**config.mk**
```make
export PLATFORM = asap7
export DESIGN_NAME = channel_stream_tx
export DESIGN_NICKNAME = d
export VERILOG_FILES = /design/src/rtl/channel_stream_tx.sv
export SDC_FILE = /design/constraint.sdc
export NUM_CORES = 1
export LEC_CHECK = 0
export BUFFER_PORTS_ARGS = -buffer_cell BUFx2_ASAP7_75t_R
export CELL_PAD_IN_SITES_DETAIL_PLACEMENT = 1
export CELL_PAD_IN_SITES_GLOBAL_PLACEMENT = 1
export CORE_ASPECT_RATIO = 0.5
export CORE_MARGIN = 1
export CORE_UTILIZATION = 30
export CORNER = TC
export CTS_CLUSTER_SIZE = 8
export DETAILED_ROUTE_END_ITERATION = 10
export GPL_TIMING_DRIVEN = 1
export MAX_ROUTING_LAYER = M5
export PLACE_DENSITY_LB_ADDON = 0.1
export SYNTH_ARGS = -nofsm -noshare
export SYNTH_HDL_FRONTEND = slang
export SYNTH_SLANG_ARGS = --single-unit
export TNS_END_PERCENT = 50
```
**constraint.sdc**
```tcl
# times in ps, capacitances in fF
create_clock -name m_axis_aclk -period 460 [get_ports m_axis_aclk]
set_input_delay 92 -clock m_axis_aclk [delete_from_list [all_inputs] [get_ports m_axis_aclk]]
set_output_delay 92 -clock m_axis_aclk [all_outputs]
set_load 1 [all_outputs]
```
**src/rtl/channel_stream_tx.sv**
```systemverilog
`default_nettype none
// ============================================================================
// Module      : channel_stream_tx
// Description : Packs 4 x 16-bit channel samples into 2-beat AXI-Stream
//               frames. Samples are held in a 2-entry FIFO. A sample that
//               arrives while the FIFO is full is dropped and counted. A
//               one-cycle block_flag pulse is generated every SAMPLING_RATE
//               frames that are sent.
// Ports       : m_axis_aclk / m_axis_aresetn - clock, sync active-low reset
//               sample_valid, ch1..ch4_data  - sample strobe and channel data
//               m_axis_tvalid/tready/tdata/tlast - AXI-Stream master
//               overflow, drop_count          - sticky drop flag, drop count
//               block_flag                    - pulse every SAMPLING_RATE frames
// Revision    : 1.0 - initial release
// ============================================================================
module channel_stream_tx #(
    parameter int C_M_AXIS_TDATA_WIDTH = 32,
    parameter int SAMPLING_RATE        = 500
) (
    input  logic                            m_axis_aclk,
    input  logic                            m_axis_aresetn,
    input  logic                            sample_valid,
    input  logic [15:0]                     ch1_data,
    input  logic [15:0]                     ch2_data,
    input  logic [15:0]                     ch3_data,
    input  logic [15:0]                     ch4_data,
    output logic                            m_axis_tvalid,
    input  logic                            m_axis_tready,
    output logic [C_M_AXIS_TDATA_WIDTH-1:0] m_axis_tdata,
    output logic                            m_axis_tlast,
    output logic                            overflow,
    output logic [15:0]                     drop_count,
    output logic                            block_flag
);

    localparam logic [31:0] C_RATE = 32'(SAMPLING_RATE);

    typedef enum logic [1:0] {
        IDLE  = 2'd0,
        BEAT0 = 2'd1,
        BEAT1 = 2'd2
    } state_t;

    state_t      r_state;
    state_t      w_state_next;

    logic [63:0] r_mem [2];
    logic        r_rd_ptr;
    logic        r_wr_ptr;
    logic [1:0]  r_count;
    logic [31:0] r_frame_cnt;

    logic        w_pop;
    logic        w_full_after_pop;
    logic        w_capture;
    logic        w_drop;
    logic [1:0]  w_left_after_pop;
    logic [1:0]  w_count_next;
    logic [63:0] w_sample;
    logic [63:0] w_head;
    logic [31:0] w_frame_inc;

    assign w_sample = {ch4_data, ch3_data, ch2_data, ch1_data};

    // The beat1 handshake frees a slot in the same cycle, so the full test
    // looks at occupancy after that pop.
    assign w_pop            = (r_state == BEAT1) && m_axis_tready;
    assign w_left_after_pop = r_count - {1'b0, w_pop};
    assign w_full_after_pop = (w_left_after_pop == 2'd2);
    assign w_capture        = sample_valid && !w_full_after_pop;
    assign w_drop           = sample_valid && w_full_after_pop;
    assign w_count_next     = w_left_after_pop + {1'b0, w_capture};
    assign w_frame_inc      = r_frame_cnt + 32'd1;

    // Head entry as it will be after this cycle's pop/push. When the FIFO
    // drains to empty by the pop, the only possible head is the sample
    // being captured right now (bypass for latency-1 start).
    always_comb begin
        w_head = r_mem[r_rd_ptr ^ w_pop];
        if (w_left_after_pop == 2'd0) begin
            w_head = w_sample;
        end
    end

    always_comb begin
        w_state_next = r_state;
        case (r_state)
            IDLE: begin
                if ((r_count != 2'd0) || w_capture) begin
                    w_state_next = BEAT0;
                end
            end
            BEAT0: begin
                if (m_axis_tready) begin
                    w_state_next = BEAT1;
                end
            end
            BEAT1: begin
                if (m_axis_tready) begin
                    w_state_next = (w_count_next != 2'd0) ? BEAT0 : IDLE;
                end
            end
            default: w_state_next = IDLE;
        endcase
    end

    always_ff @(posedge m_axis_aclk) begin
        if (!m_axis_aresetn) begin
            r_state       <= IDLE;
            r_rd_ptr      <= 1'b0;
            r_wr_ptr      <= 1'b0;
            r_count       <= 2'd0;
            r_frame_cnt   <= 32'd0;
            m_axis_tvalid <= 1'b0;
            m_axis_tdata  <= '0;
            m_axis_tlast  <= 1'b0;
            overflow      <= 1'b0;
            drop_count    <= 16'd0;
            block_flag    <= 1'b0;
        end else begin
            r_state       <= w_state_next;
            r_count       <= w_count_next;
            m_axis_tvalid <= (w_state_next != IDLE);

            if (w_pop) begin
                r_rd_ptr <= ~r_rd_ptr;
            end
            if (w_capture) begin
                r_wr_ptr <= ~r_wr_ptr;
            end

            // Output beat is registered from the head; it cannot change while
            // stalled because the head only moves on a beat1 handshake.
            if (w_state_next == BEAT0) begin
                m_axis_tdata <= w_head[31:0];
                m_axis_tlast <= 1'b0;
            end else if (w_state_next == BEAT1) begin
                m_axis_tdata <= w_head[63:32];
                m_axis_tlast <= 1'b1;
            end

            if (w_drop) begin
                overflow <= 1'b1;
                if (drop_count != 16'hFFFF) begin
                    drop_count <= drop_count + 16'd1;
                end
            end

            block_flag <= 1'b0;
            if (w_pop) begin
                if (w_frame_inc == C_RATE) begin
                    r_frame_cnt <= 32'd0;
                    block_flag  <= 1'b1;
                end else begin
                    r_frame_cnt <= w_frame_inc;
                end
            end
        end
    end

    // Storage needs no reset: entries are only read after being written.
    always_ff @(posedge m_axis_aclk) begin
        if (m_axis_aresetn && w_capture) begin
            r_mem[r_wr_ptr] <= w_sample;
        end
    end

endmodule
`default_nettype wire

```
Word-level counts from Yosys, hierarchy flattened
Memory sizes are Yosys's and may differ from the RTL's.
Cells that the tools add are included.

cells by class
  $add $sub $neg = 4
  $mul = 0
  divide/modulo/power cells = 0
  order comparisons = 0
  equality and inequality tests = 7
  shift operators = 0
  mux-type cells = 12
  bitwise operators = 4
  reduce and logical (&&, ||, !) cells = 15

operator list
  kind                     count
  $mux W32                 3
  $mux W64                 1
  $add A32 B1 Y32 const B  1
  $eq A32 B9 Y1 const B    1
  $add A16 B1 Y16 const B  1
  $ne A16 B16 Y1 const B   1
  $reduce_bool A2 Y1       4
  $eq A2 B2 Y1 const B     3
  $mux W2                  3
  $pmux W2 S3              1
  $eq A2 B1 Y1 const B     2
  $logic_and A1 B1 Y1      4
  $logic_not A2 Y1         2
  $mux W1                  4
  $reduce_and A2 Y1        2
  $not A1 Y1               3
  $add A2 B1 Y2            1
  $reduce_or A2 Y1         1
  $sub A2 B1 Y2            1
  $logic_not A1 Y1         1
  $logic_or A1 B1 Y1       1
  $xor A1 B1 Y1            1

word-level totals
  bits in registers = 90
  bits in latches = 0
  memory bits (writable) = 128
  memory bits (read-only) = 0
  memories = 1

memory list
  memory  words  bits a word  rd ports  clocked after Yosys merged registers in  write ports  line  RTL
  r_mem   2      64           1         0                                        1            47    logic [63:0] r_mem [2];

Logic depth before layout (Yosys ltp)
Gate-level depths: netlist of the first run.

  depth after elaboration = 14
  gate-level depth with buffers = 10

Worst setup path before layout of the first run
No wires, ideal clock.

  path type = flip-flop to flip-flop
  from = register r_frame_cnt[7]
  to = register r_frame_cnt[4]
  data arrival time = 425.3 ps
  required time = 454.3 ps
  path slack = 29.0 ps
  cell stages (with the launch flop) = 11
  path through = DFFHQNx1 -> OR5x1 -> BUFx3 -> OR3x1 -> BUFx6f -> OR4x1 -> XOR2x2 -> OR5x1 -> OR5x1 -> AO22x1 -> OA21x2

between the ends
  cells in the longest elaborated chain, start to end = 3

RTL lines
  what                    line  RTL
  from (decl)             51    logic [31:0] r_frame_cnt;
  from (signal assigned)  155   r_frame_cnt <= w_frame_inc;
  $add A32 B1 Y32         73    assign w_frame_inc = r_frame_cnt + 32'd1;
  $eq A32 B9 Y1           151   if (w_frame_inc == C_RATE) begin
  $mux W32                151

No other way between the ends.
A chain may end at the register's enable or synchronous reset.

Final worst setup path of the first run
  from = register r_frame_cnt[9]
  to = register r_frame_cnt[4]

Same word-level chain as after synthesis.

==> results of run 1 <==
-- cells in the mapped netlist --
master and instances:
AND2x2 24, AND3x1 64, AND4x1 1, AO211x2 1, AO21x1 170, AO221x1 3
AO222x2 1, AO22x1 3, AO31x2 2, AOI21x1 5, AOI221x1 1, BUFx2 87
BUFx3 1, BUFx6f 2, DFFHQNx1 218, INVx1 107, NAND2x1 116, NOR2x1 138
NOR3x1 6, OA211x2 109, OA21x2 42, OAI21x1 14, OAI22x1 1, OR2x2 11
OR3x1 62, OR4x1 19, OR5x1 10, XNOR2x2 15, XOR2x2 14
-- logic make-up after synthesis --
logic type	share of synthesized area, %
AOI/OAI and AO/OA	23.13
xor gates and xnor gates	2.977
buffers and inverters	7.297
DFF	40.69
and+or+nand+nor	25.91
-- worst max-delay path: stages (launching register included) --
cell and delay, ps:
DFFHQNx1 59, OR5x1 70, OR3x1 55, OR4x1 48, XOR2x2 29, OR5x1 50, OR5x1 63, AO22x1 36
OA21x2 24
-- final cells by class --
type / count / area (sq um)
Timing Repair Buffer: 166 / 13.84
Clock buffer: 31 / 9.506
Sequential cell: 218 / 63.57
Tap cell: 148 / 4.316
Fill cell: 2820 / 335.8
Clock inverter: 2 / 0.5395
Multi-Input combinational cell: 832 / 81.28
Inverter: 107 / 4.680
-- registers in the layout, indices dropped and copies added (netlist names) --
register,cells
r_frame_cnt,32
overflow,1
m_axis_tlast,1
m_axis_tdata,32
r_count,2
drop_count,16
m_axis_tvalid,1
r_wr_ptr,1
r_rd_ptr,1
r_state,2
r_mem,128
block_flag,1
-- routing by layer --
| layer | GRT usage (%) | up-vias | share of wire [%] |
|---|---|---|---|
| M1 | - | 4441 | - |
| M2 | 17.18 | 6365 | 43 |
| M3 | 15.73 | 408 | 48 |
| M4 | 1.765 | 182 | 4.7 |
| M5 | 2.124 | 0 | 4.8 |
| M6 | - | 0 | 0 |
| M7 | - | - | 0 |
-- worst paths after layout --
kind	start	to	slack (ps)	depth (start not counted)
worst max-delay path	r_frame_cnt[9]	r_frame_cnt[4]	17	8
worst max register to register	r_frame_cnt[9]	r_frame_cnt[4]	17	8
worst min register to register	overflow	overflow	54	1
worst min-delay path	ch4_data[7]	r_mem[1][55]	13	2
-- power groups by stage --
stage                     clock [mW]  combinational (mW)  sequential (mW)
final                          0.701               0.489            0.893
after global routing           0.735               0.518            0.901
after CTS                      0.712               0.494            0.894
after detailed placement           0               0.491            0.907
after global placement             0               0.485            0.905
after floorplan                    0               0.407            0.899
-- layout by cell type, fill, tap and decap left out, types with 19 or more instances in the layout --
cell type,n
BUFx3,37
OA211x2,109
OA21x2,42
INVx1,107
OR4x1,19
BUFx2,119
DFFHQNx1,218
OR3x1,62
BUFx16f,28
AND2x2,24
AO21x1,169
NOR2x1,138
AND3x1,64
NAND2x1,116
==> results.yml, run 1 <==
routing:
  firstDrtPassIters: 3
  vias: 11400
  wl_m3_mm: 1.899
  wl_mm: 3.965
  m4_length_um: 185
  vias_per_cell: 7.577
  ant_nets: 0
  post_drt_wl_per_cell_um: 2.636
  drc: 0
  drt-initial-drc-count: 228
  m2_length_mm: 1.688
synth:
  postSynthAreaPerCell_sq_um: 0.1253
  synth_top_area_cell: "DFFHQNx1"
  synth_fp_nets: 1315
  synth.area.top_cells: "DFFHQNx1 (41%), AO21x1 (9.5%), OA211x2 (8.1%)"
  synth.top_cell.area_share_pct: 40.69
  postSynthCellCount: 1247
  netlist_area_sq_um: 156.2
  synth.distinct_cells: 29
  yosysWarningCount: 1
  synth_seq_cells: 218
  yosysSeqAreaShare_pct: 40.69
setup_path:
  cp-start-kind: "flop"
  critPathMaxFanout: 7
  crit_required_ps: 554
  worst_setup_path_end_kind: "flop"
  arrival_ps: 537
  worst-setup-path-type: "flop to flop"
clock_tree:
  clock-sinks: 218
  clkTransAtPathRegs_ps: 11
  cts_htree_levels: 1
  clockRootBuffer: "BUFx8"
  post_cts_resized: 0
  cts_tree: "built"
  cts_hold_buf: 0
  numCtsBuffers: 31
  max-clock-path-buffers: 3
  clk_latency_ps: 103
  cts_setup_buffers: 0
final_layout:
  fin_util_pct: 34.61
  num-nets-final: 1424
  area_growth_pct: 13.76
  diodes: 0
  drive_above_1_share_pct: 30.90
  fin_area_sq_um: 177.7
  stdcell_count: 1504
grt:
  grt_pass1_vias: 11240
  overflow: 0
  grt_pass1_wl_mm: 6.020
  grtUsageTotal_pct: 9.864
  grt_max_degree: 73
sta:
  worstMarginPinSlew_ps: 145.1
  slew_headroom_pct: 54.67
  rsz0062_at_grt: "false"
  maxSlewViolCount: 0
  setup_tns_ps: 0
  hold_viol: 0
  min_period_ps: 443.2
  fin_crit_sh_pct: 96.35
  finalWorstSetupSlack_ps: 16.79
  final-setup-viol-count: 0
  holdWs_ps: 13.18
  fmax_mhz: 2256
  finalClockSkew_ps: 11.69
place:
  dpl_cell_area_sq_um: 167.7
  dp_cells: 1471
  pre_cts_slack_ps: 25.07
  io_buffers: 119
  hpwlAfterDp_mm: 2.519
  gp_congestion: 0.5667
pwr:
  power_frac_comb_pct: 23.5
  p_seq_share_pct: 42.9
  finalPower_mw: 2.082
  p_per_area_nw_per_um2: 11720
  clock_power_share_pct: 33.7
  p_int_mw: 1.511
  vdd_drop_max_v: 0.004189
  total_leakage_power_nw: 161.3
  p_sw_share_pct: 27.41
  switchingPower_mw: 0.5708
floorplanning:
  ioPinCount: 120
  die_h_um: 18.14
  die_area_sq_um: 621.6
  row_count: 59
  start_util_pct: 30.42
  core_area_sq_um: 513.6
  die_x_um: 34.27
outcome:
  run_status: "complete, no violations"
run:
  cap_violations: 0
min_path:
  worstHoldPathType: "primary input to flop"
(Power assumes the default switching activity.)
==> inputs of run 2 (changes only) <==
--- a/config.mk
+++ b/config.mk
@@ -10,7 +10,7 @@
 export CELL_PAD_IN_SITES_GLOBAL_PLACEMENT = 1
 export CORE_ASPECT_RATIO = 0.5
 export CORE_MARGIN = 1
-export CORE_UTILIZATION = 30
+export CORE_UTILIZATION = 47
 export CORNER = TC
 export CTS_CLUSTER_SIZE = 8
 export DETAILED_ROUTE_END_ITERATION = 10
==> run 2 against run 1 <==
  * Wire length is 9.8% lower
  * Sequential share of layout area is 0.47 points higher
  * Final cell count is 2.7% lower
  * Via count is 1.3% lower
  * Largest cell class unchanged
  * Highest routed layer unchanged
==> results.yml, run 2 (synthesis results as in run 1) <==
clock_tree:
  clock-sinks: 218
  clockRootBuffer: "BUFx8"
  numCtsBuffers: 31
  clk_latency_ps: 102
  cts_setup_buffers: 0
  cts_htree_levels: 1
  cts_tree: "built"
  cts_hold_buf: 0
  post_cts_resized: 0
  max-clock-path-buffers: 3
  clkTransAtPathRegs_ps: 11
grt:
  overflow: 0
  grt_pass1_wl_mm: 5.638
  grtUsageTotal_pct: 13.47
  grt_pass1_vias: 11100
  grt_max_degree: 81
floorplanning:
  core_area_sq_um: 326.9
  die_h_um: 14.89
  die_area_sq_um: 413.8
  row_count: 47
  die_x_um: 27.78
  start_util_pct: 47.80
  ioPinCount: 120
place:
  dpl_cell_area_sq_um: 165.4
  gp_congestion: 0.6538
  hpwlAfterDp_mm: 2.288
  io_buffers: 119
setup_path:
  rrSetupSlack_ps: 14
  cp-start-kind: "flop"
  crit_family: "simple AND/OR/NAND/NOR gates"
  worst-setup-path-type: "flop to flop"
  cp_num_cells: 8
  cp_common_cell: "OR5x1"
  worst_setup_path_end_kind: "flop"
  r2r_cells: 8
  crit_required_ps: 553
  crit_path_top_delay_cell: "OR5x1"
  r2r_start: "r_frame_cnt[2]"
  path_cells: "OR5x1 -> OR3x1 -> OR4x1 -> XOR2x2 -> OR5x1 -> OR5x1 -> AO22x1 -> OA21x2"
  critPathMaxFanout: 6
  max_stage_delay_ps: 68
  arrival_ps: 539
  r2r-end: "r_frame_cnt[4]"
  cp.buffers_inverters: 0
final_layout:
  num-nets-final: 1413
  fin_area_sq_um: 175.4
  multi_input_comb_area_sq_um: 81.28
  drive_above_1_share_pct: 30.33
  register_area_sq_um: 63.57
  layout_common_cells: "DFFHQNx1 (218), AO21x1 (169), NOR2x1 (138)"
  area_growth_pct: 12.28
  regMostFlops: "r_mem"
  diodes: 0
  nFillCells: 2290
  largest_registers: "r_mem (128), m_axis_tdata (32), r_frame_cnt (32)"
  final_common_cell: "DFFHQNx1"
  largest_reg_flops: 128
sta:
  worstMarginPinSlew_ps: 170.9
  rsz0062_at_grt: "false"
  slew_headroom_pct: 46.60
  finalClockSkew_ps: 10.99
  holdWs_ps: 14.44
  final-setup-viol-count: 0
  maxSlewViolCount: 0
  min_period_ps: 446.3
  fmax_mhz: 2241
  hold_viol: 0
  fin_crit_sh_pct: 97.03
  setup_tns_ps: 0
routing:
  drc: 0
  wl_mm: 3.577
  ant_nets: 0
  post_drt_wl_per_cell_um: 2.445
  m2_length_mm: 1.443
  firstDrtPassIters: 4
  m4_length_um: 220
  wl_m3_mm: 1.795
  vias_per_cell: 7.689
  vias: 11250
  drt-initial-drc-count: 261
pwr:
  total_leakage_power_nw: 158.3
  p_per_area_nw_per_um2: 11790
  vdd_drop_max_v: 0.005136
min_path:
  hold_path_depth: 2
  hold_start: "ch1_data[15]"
  min_to: "r_mem[0][15]"
  worstHoldPathType: "primary input to flop"
outcome:
  run_status: "complete, no violations"
run:
  cap_violations: 0
[run 2: cell count changes in the layout (fill, tap and decap cells not counted), sizes merged]
cell and change:
BUF -11
[run 2: worst max path at each step]
stage,end,start
finish,r_frame_cnt[4],r_frame_cnt[2]
detailed placement,r_frame_cnt[4],r_frame_cnt[2]
global route,r_frame_cnt[4],r_frame_cnt[2]
floorplan,r_frame_cnt[4],r_frame_cnt[7]
global placement,r_frame_cnt[4],r_frame_cnt[2]
CTS,r_frame_cnt[4],r_frame_cnt[2]
[run 2: cell type report]
cell class,count,area share [%]
well taps,118,1.961
clock buffers,31,5.419
inverters,107,2.668
repair buffers,155,7.073
flip-flops and latches,218,36.24
multi-input cells,832,46.33
clock inverters,2,0.3075
[run 2: per-stage QoR]
stage | setup WS, ps | std cells | utilization (%) | power, mW
after floorplan | 29.00 | 1247 | - | 1.305
after global placement | 24.08 | 1430 | 50.60 | 1.376
after detailed placement | 20.77 | 1430 | 50.60 | 1.388
after CTS | 14.77 | 1463 | 53.67 | 2.077
after global routing | 1.577 | 1463 | 53.67 | 2.130
final | 13.68 | 1463 | 53.67 | 2.068
[run 2: routing by layer]
layer	up-vias	part of all wire, %	track usage [%]
M1	4419	-	-
M2	6232	40	23.72
M3	449	50	21.81
M4	149	6.2	2.332
M5	0	3.3	2.197
M6	0	0	-
M7	-	0	-
[run 2: worst register-to-register path: stages, from the launching register on]
cell,delay [ps]
DFFHQNx1,63
OR5x1,68
OR3x1,53
OR4x1,52
XOR2x2,30
OR5x1,50
OR5x1,62
AO22x1,36
OA21x2,24
[run 2: where the power goes]
part | switching [mW] | total, mW | internal, mW
sequential | 0.0995 | 0.896 | 0.796
combinational | 0.212 | 0.480 | 0.268
clock | 0.250 | 0.692 | 0.442
==> inputs of run 3 (changes only) <==
--- a/config.mk
+++ b/config.mk
@@ -10,7 +10,7 @@
 export CELL_PAD_IN_SITES_GLOBAL_PLACEMENT = 1
 export CORE_ASPECT_RATIO = 0.5
 export CORE_MARGIN = 1
-export CORE_UTILIZATION = 47
+export CORE_UTILIZATION = 51
 export CORNER = TC
 export CTS_CLUSTER_SIZE = 8
 export DETAILED_ROUTE_END_ITERATION = 10
==> constraint.sdc (replaced) <==
# times in ps, capacitances in fF
create_clock -name m_axis_aclk -period 517 [get_ports m_axis_aclk]
set_input_delay 103.4 -clock m_axis_aclk [delete_from_list [all_inputs] [get_ports m_axis_aclk]]
set_output_delay 103.4 -clock m_axis_aclk [all_outputs]
set_load 1 [all_outputs]
==> run 3 against run 2 <==
  * Register-to-register slack better by 31 ps
  * Worst setup slack better by 31 ps
  * Cell area down 1.2%
  * Critical path depth stayed put
  * Sequential power fell by 11%
  * Die area fell by 7.1%
  * Non-clock buffer count decreased by 16
  * Largest cell class unchanged
  * Final cell count down 3.0%
  * Wire length is 3.3% lower
==> results.yml, run 3 (synthesis results as in run 1) <==
sta:
  fmax_mhz: 2116
  min_period_ps: 472.6
  hold_viol: 0
  worstMarginPinSlew_ps: 304.9
  rsz0062_at_grt: "false"
  maxSlewViolCount: 0
  finalClockSkew_ps: 10.23
  fin_crit_sh_pct: 91.41
  setup_tns_ps: 0
  final-setup-viol-count: 0
  slew_headroom_pct: 4.718
  holdWs_ps: 26.78
floorplanning:
  die_area_sq_um: 384.6
  start_util_pct: 52.11
  die_h_um: 14.38
  die_x_um: 26.75
  core_area_sq_um: 299.8
  ioPinCount: 120
  row_count: 45
routing:
  drt-initial-drc-count: 243
  m4_length_um: 264
  wl_m3_mm: 1.710
  vias_per_cell: 7.948
  drc: 0
  topRoutingLayerUsed: "M5"
  post_drt_wl_per_cell_um: 2.437
  wl_mm: 3.458
  vias: 11280
  firstDrtPassIters: 4
  m2_length_mm: 1.354
  ant_nets: 0
setup_path:
  r2r-end: "r_frame_cnt[4]"
  critPathMaxFanout: 9
  arrival_ps: 565
  rrSetupSlack_ps: 44
  r2r_cells: 8
  worst_setup_path_end_kind: "flop"
  r2r_start: "r_frame_cnt[6]"
  worst-setup-path-type: "flop to flop"
  crit_required_ps: 610
  cp-start-kind: "flop"
clock_tree:
  numCtsBuffers: 31
  cts_hold_buf: 0
  clock-sinks: 218
  cts_htree_levels: 1
  cts_setup_buffers: 0
  cts_tree: "built"
  clk_latency_ps: 101
  clkTransAtPathRegs_ps: 11
  post_cts_resized: 0
  clockRootBuffer: "BUFx8"
  max-clock-path-buffers: 3
final_layout:
  largest_reg_flops: 128
  largest_registers: "r_mem (128), m_axis_tdata (32), r_frame_cnt (32)"
  num-nets-final: 1397
  final_common_cell: "DFFHQNx1"
  drive_above_1_share_pct: 29.50
  fin_area_sq_um: 173.3
  area_growth_pct: 10.90
  diodes: 0
  layout_common_cells: "DFFHQNx1 (218), AO21x1 (169), NOR2x1 (138)"
  regMostFlops: "r_mem"
grt:
  grt_pass1_vias: 11080
  grt_max_degree: 111
  grtUsageTotal_pct: 13.98
  overflow: 0
  grt_pass1_wl_mm: 5.478
min_path:
  hold_path_depth: 2
  worstHoldPathType: "primary input to flop"
  min_to: "r_mem[0][15]"
  hold_start: "ch1_data[15]"
outcome:
  run_status: "complete, no violations"
place:
  dpl_cell_area_sq_um: 163.2
  hpwlAfterDp_mm: 2.171
  gp_congestion: 0.6053
  io_buffers: 119
pwr:
  p_per_area_nw_per_um2: 10610
  total_leakage_power_nw: 155.4
  vdd_drop_max_v: 0.002952
run:
  cap_violations: 0
==> run 3: cell types whose count changed in the layout (fill, tap and decap cells not counted), sizes merged <==
cell / previous run / this run
BUF: 186 / 170
==> run 3: worst max path at each step <==
stage                   start  slack, ps             end
3_3_place_gp   r_frame_cnt[6]         57  r_frame_cnt[4]
2_1_floorplan  r_frame_cnt[7]         86  r_frame_cnt[4]
3_5_place_dp   r_frame_cnt[7]         52  r_frame_cnt[4]
5_1_grt        r_frame_cnt[7]         36  r_frame_cnt[4]
4_1_cts        r_frame_cnt[6]         46  r_frame_cnt[4]
6_report       r_frame_cnt[6]         44  r_frame_cnt[4]
==> run 3: worst max-delay path, stage by stage (launching register included) <==
cell and delay [ps]:
DFFHQNx1 68, OR5x1 75, OR3x1 60, OR4x1 55
XOR2x2 31, OR5x1 51, OR5x1 62, AO22x1 36
OA21x2 24
==> run 3: power by group <==
| part | internal (mW) | switching (mW) |
|---|---|---|
| combinational | 0.238 | 0.190 |
| clock | 0.394 | 0.221 |
| sequential | 0.708 | 0.0876 |
==> run 3: routing by layer <==
layer,track usage [%],vias to the layer above
M7,-,-
M6,-,0
M5,2.275,0
M4,2.766,150
M3,22.51,509
M2,24.53,6232
M1,-,4387
==> run 3: area by class of cell <==
type / count / area, sq um
Timing Repair Buffer: 139 / 11.07
Tap cell: 90 / 2.624
Inverter: 107 / 4.680
Clock buffer: 31 / 9.506
Fill cell: 2136 / 126.6
Sequential cell: 218 / 63.57
Multi-Input combinational cell: 832 / 81.28
Clock inverter: 2 / 0.5395
==> run 3: through the flow <==
step	setup WS, ps	std cells	total power, mW	util [%]
after floorplan	86.00	1247	1.161	-
after global placement	57.10	1386	1.222	54.44
after detailed placement	52.30	1386	1.233	54.44
after CTS	46.08	1419	1.843	57.79
after global routing	35.69	1419	1.892	57.79
final	44.42	1419	1.838	57.79
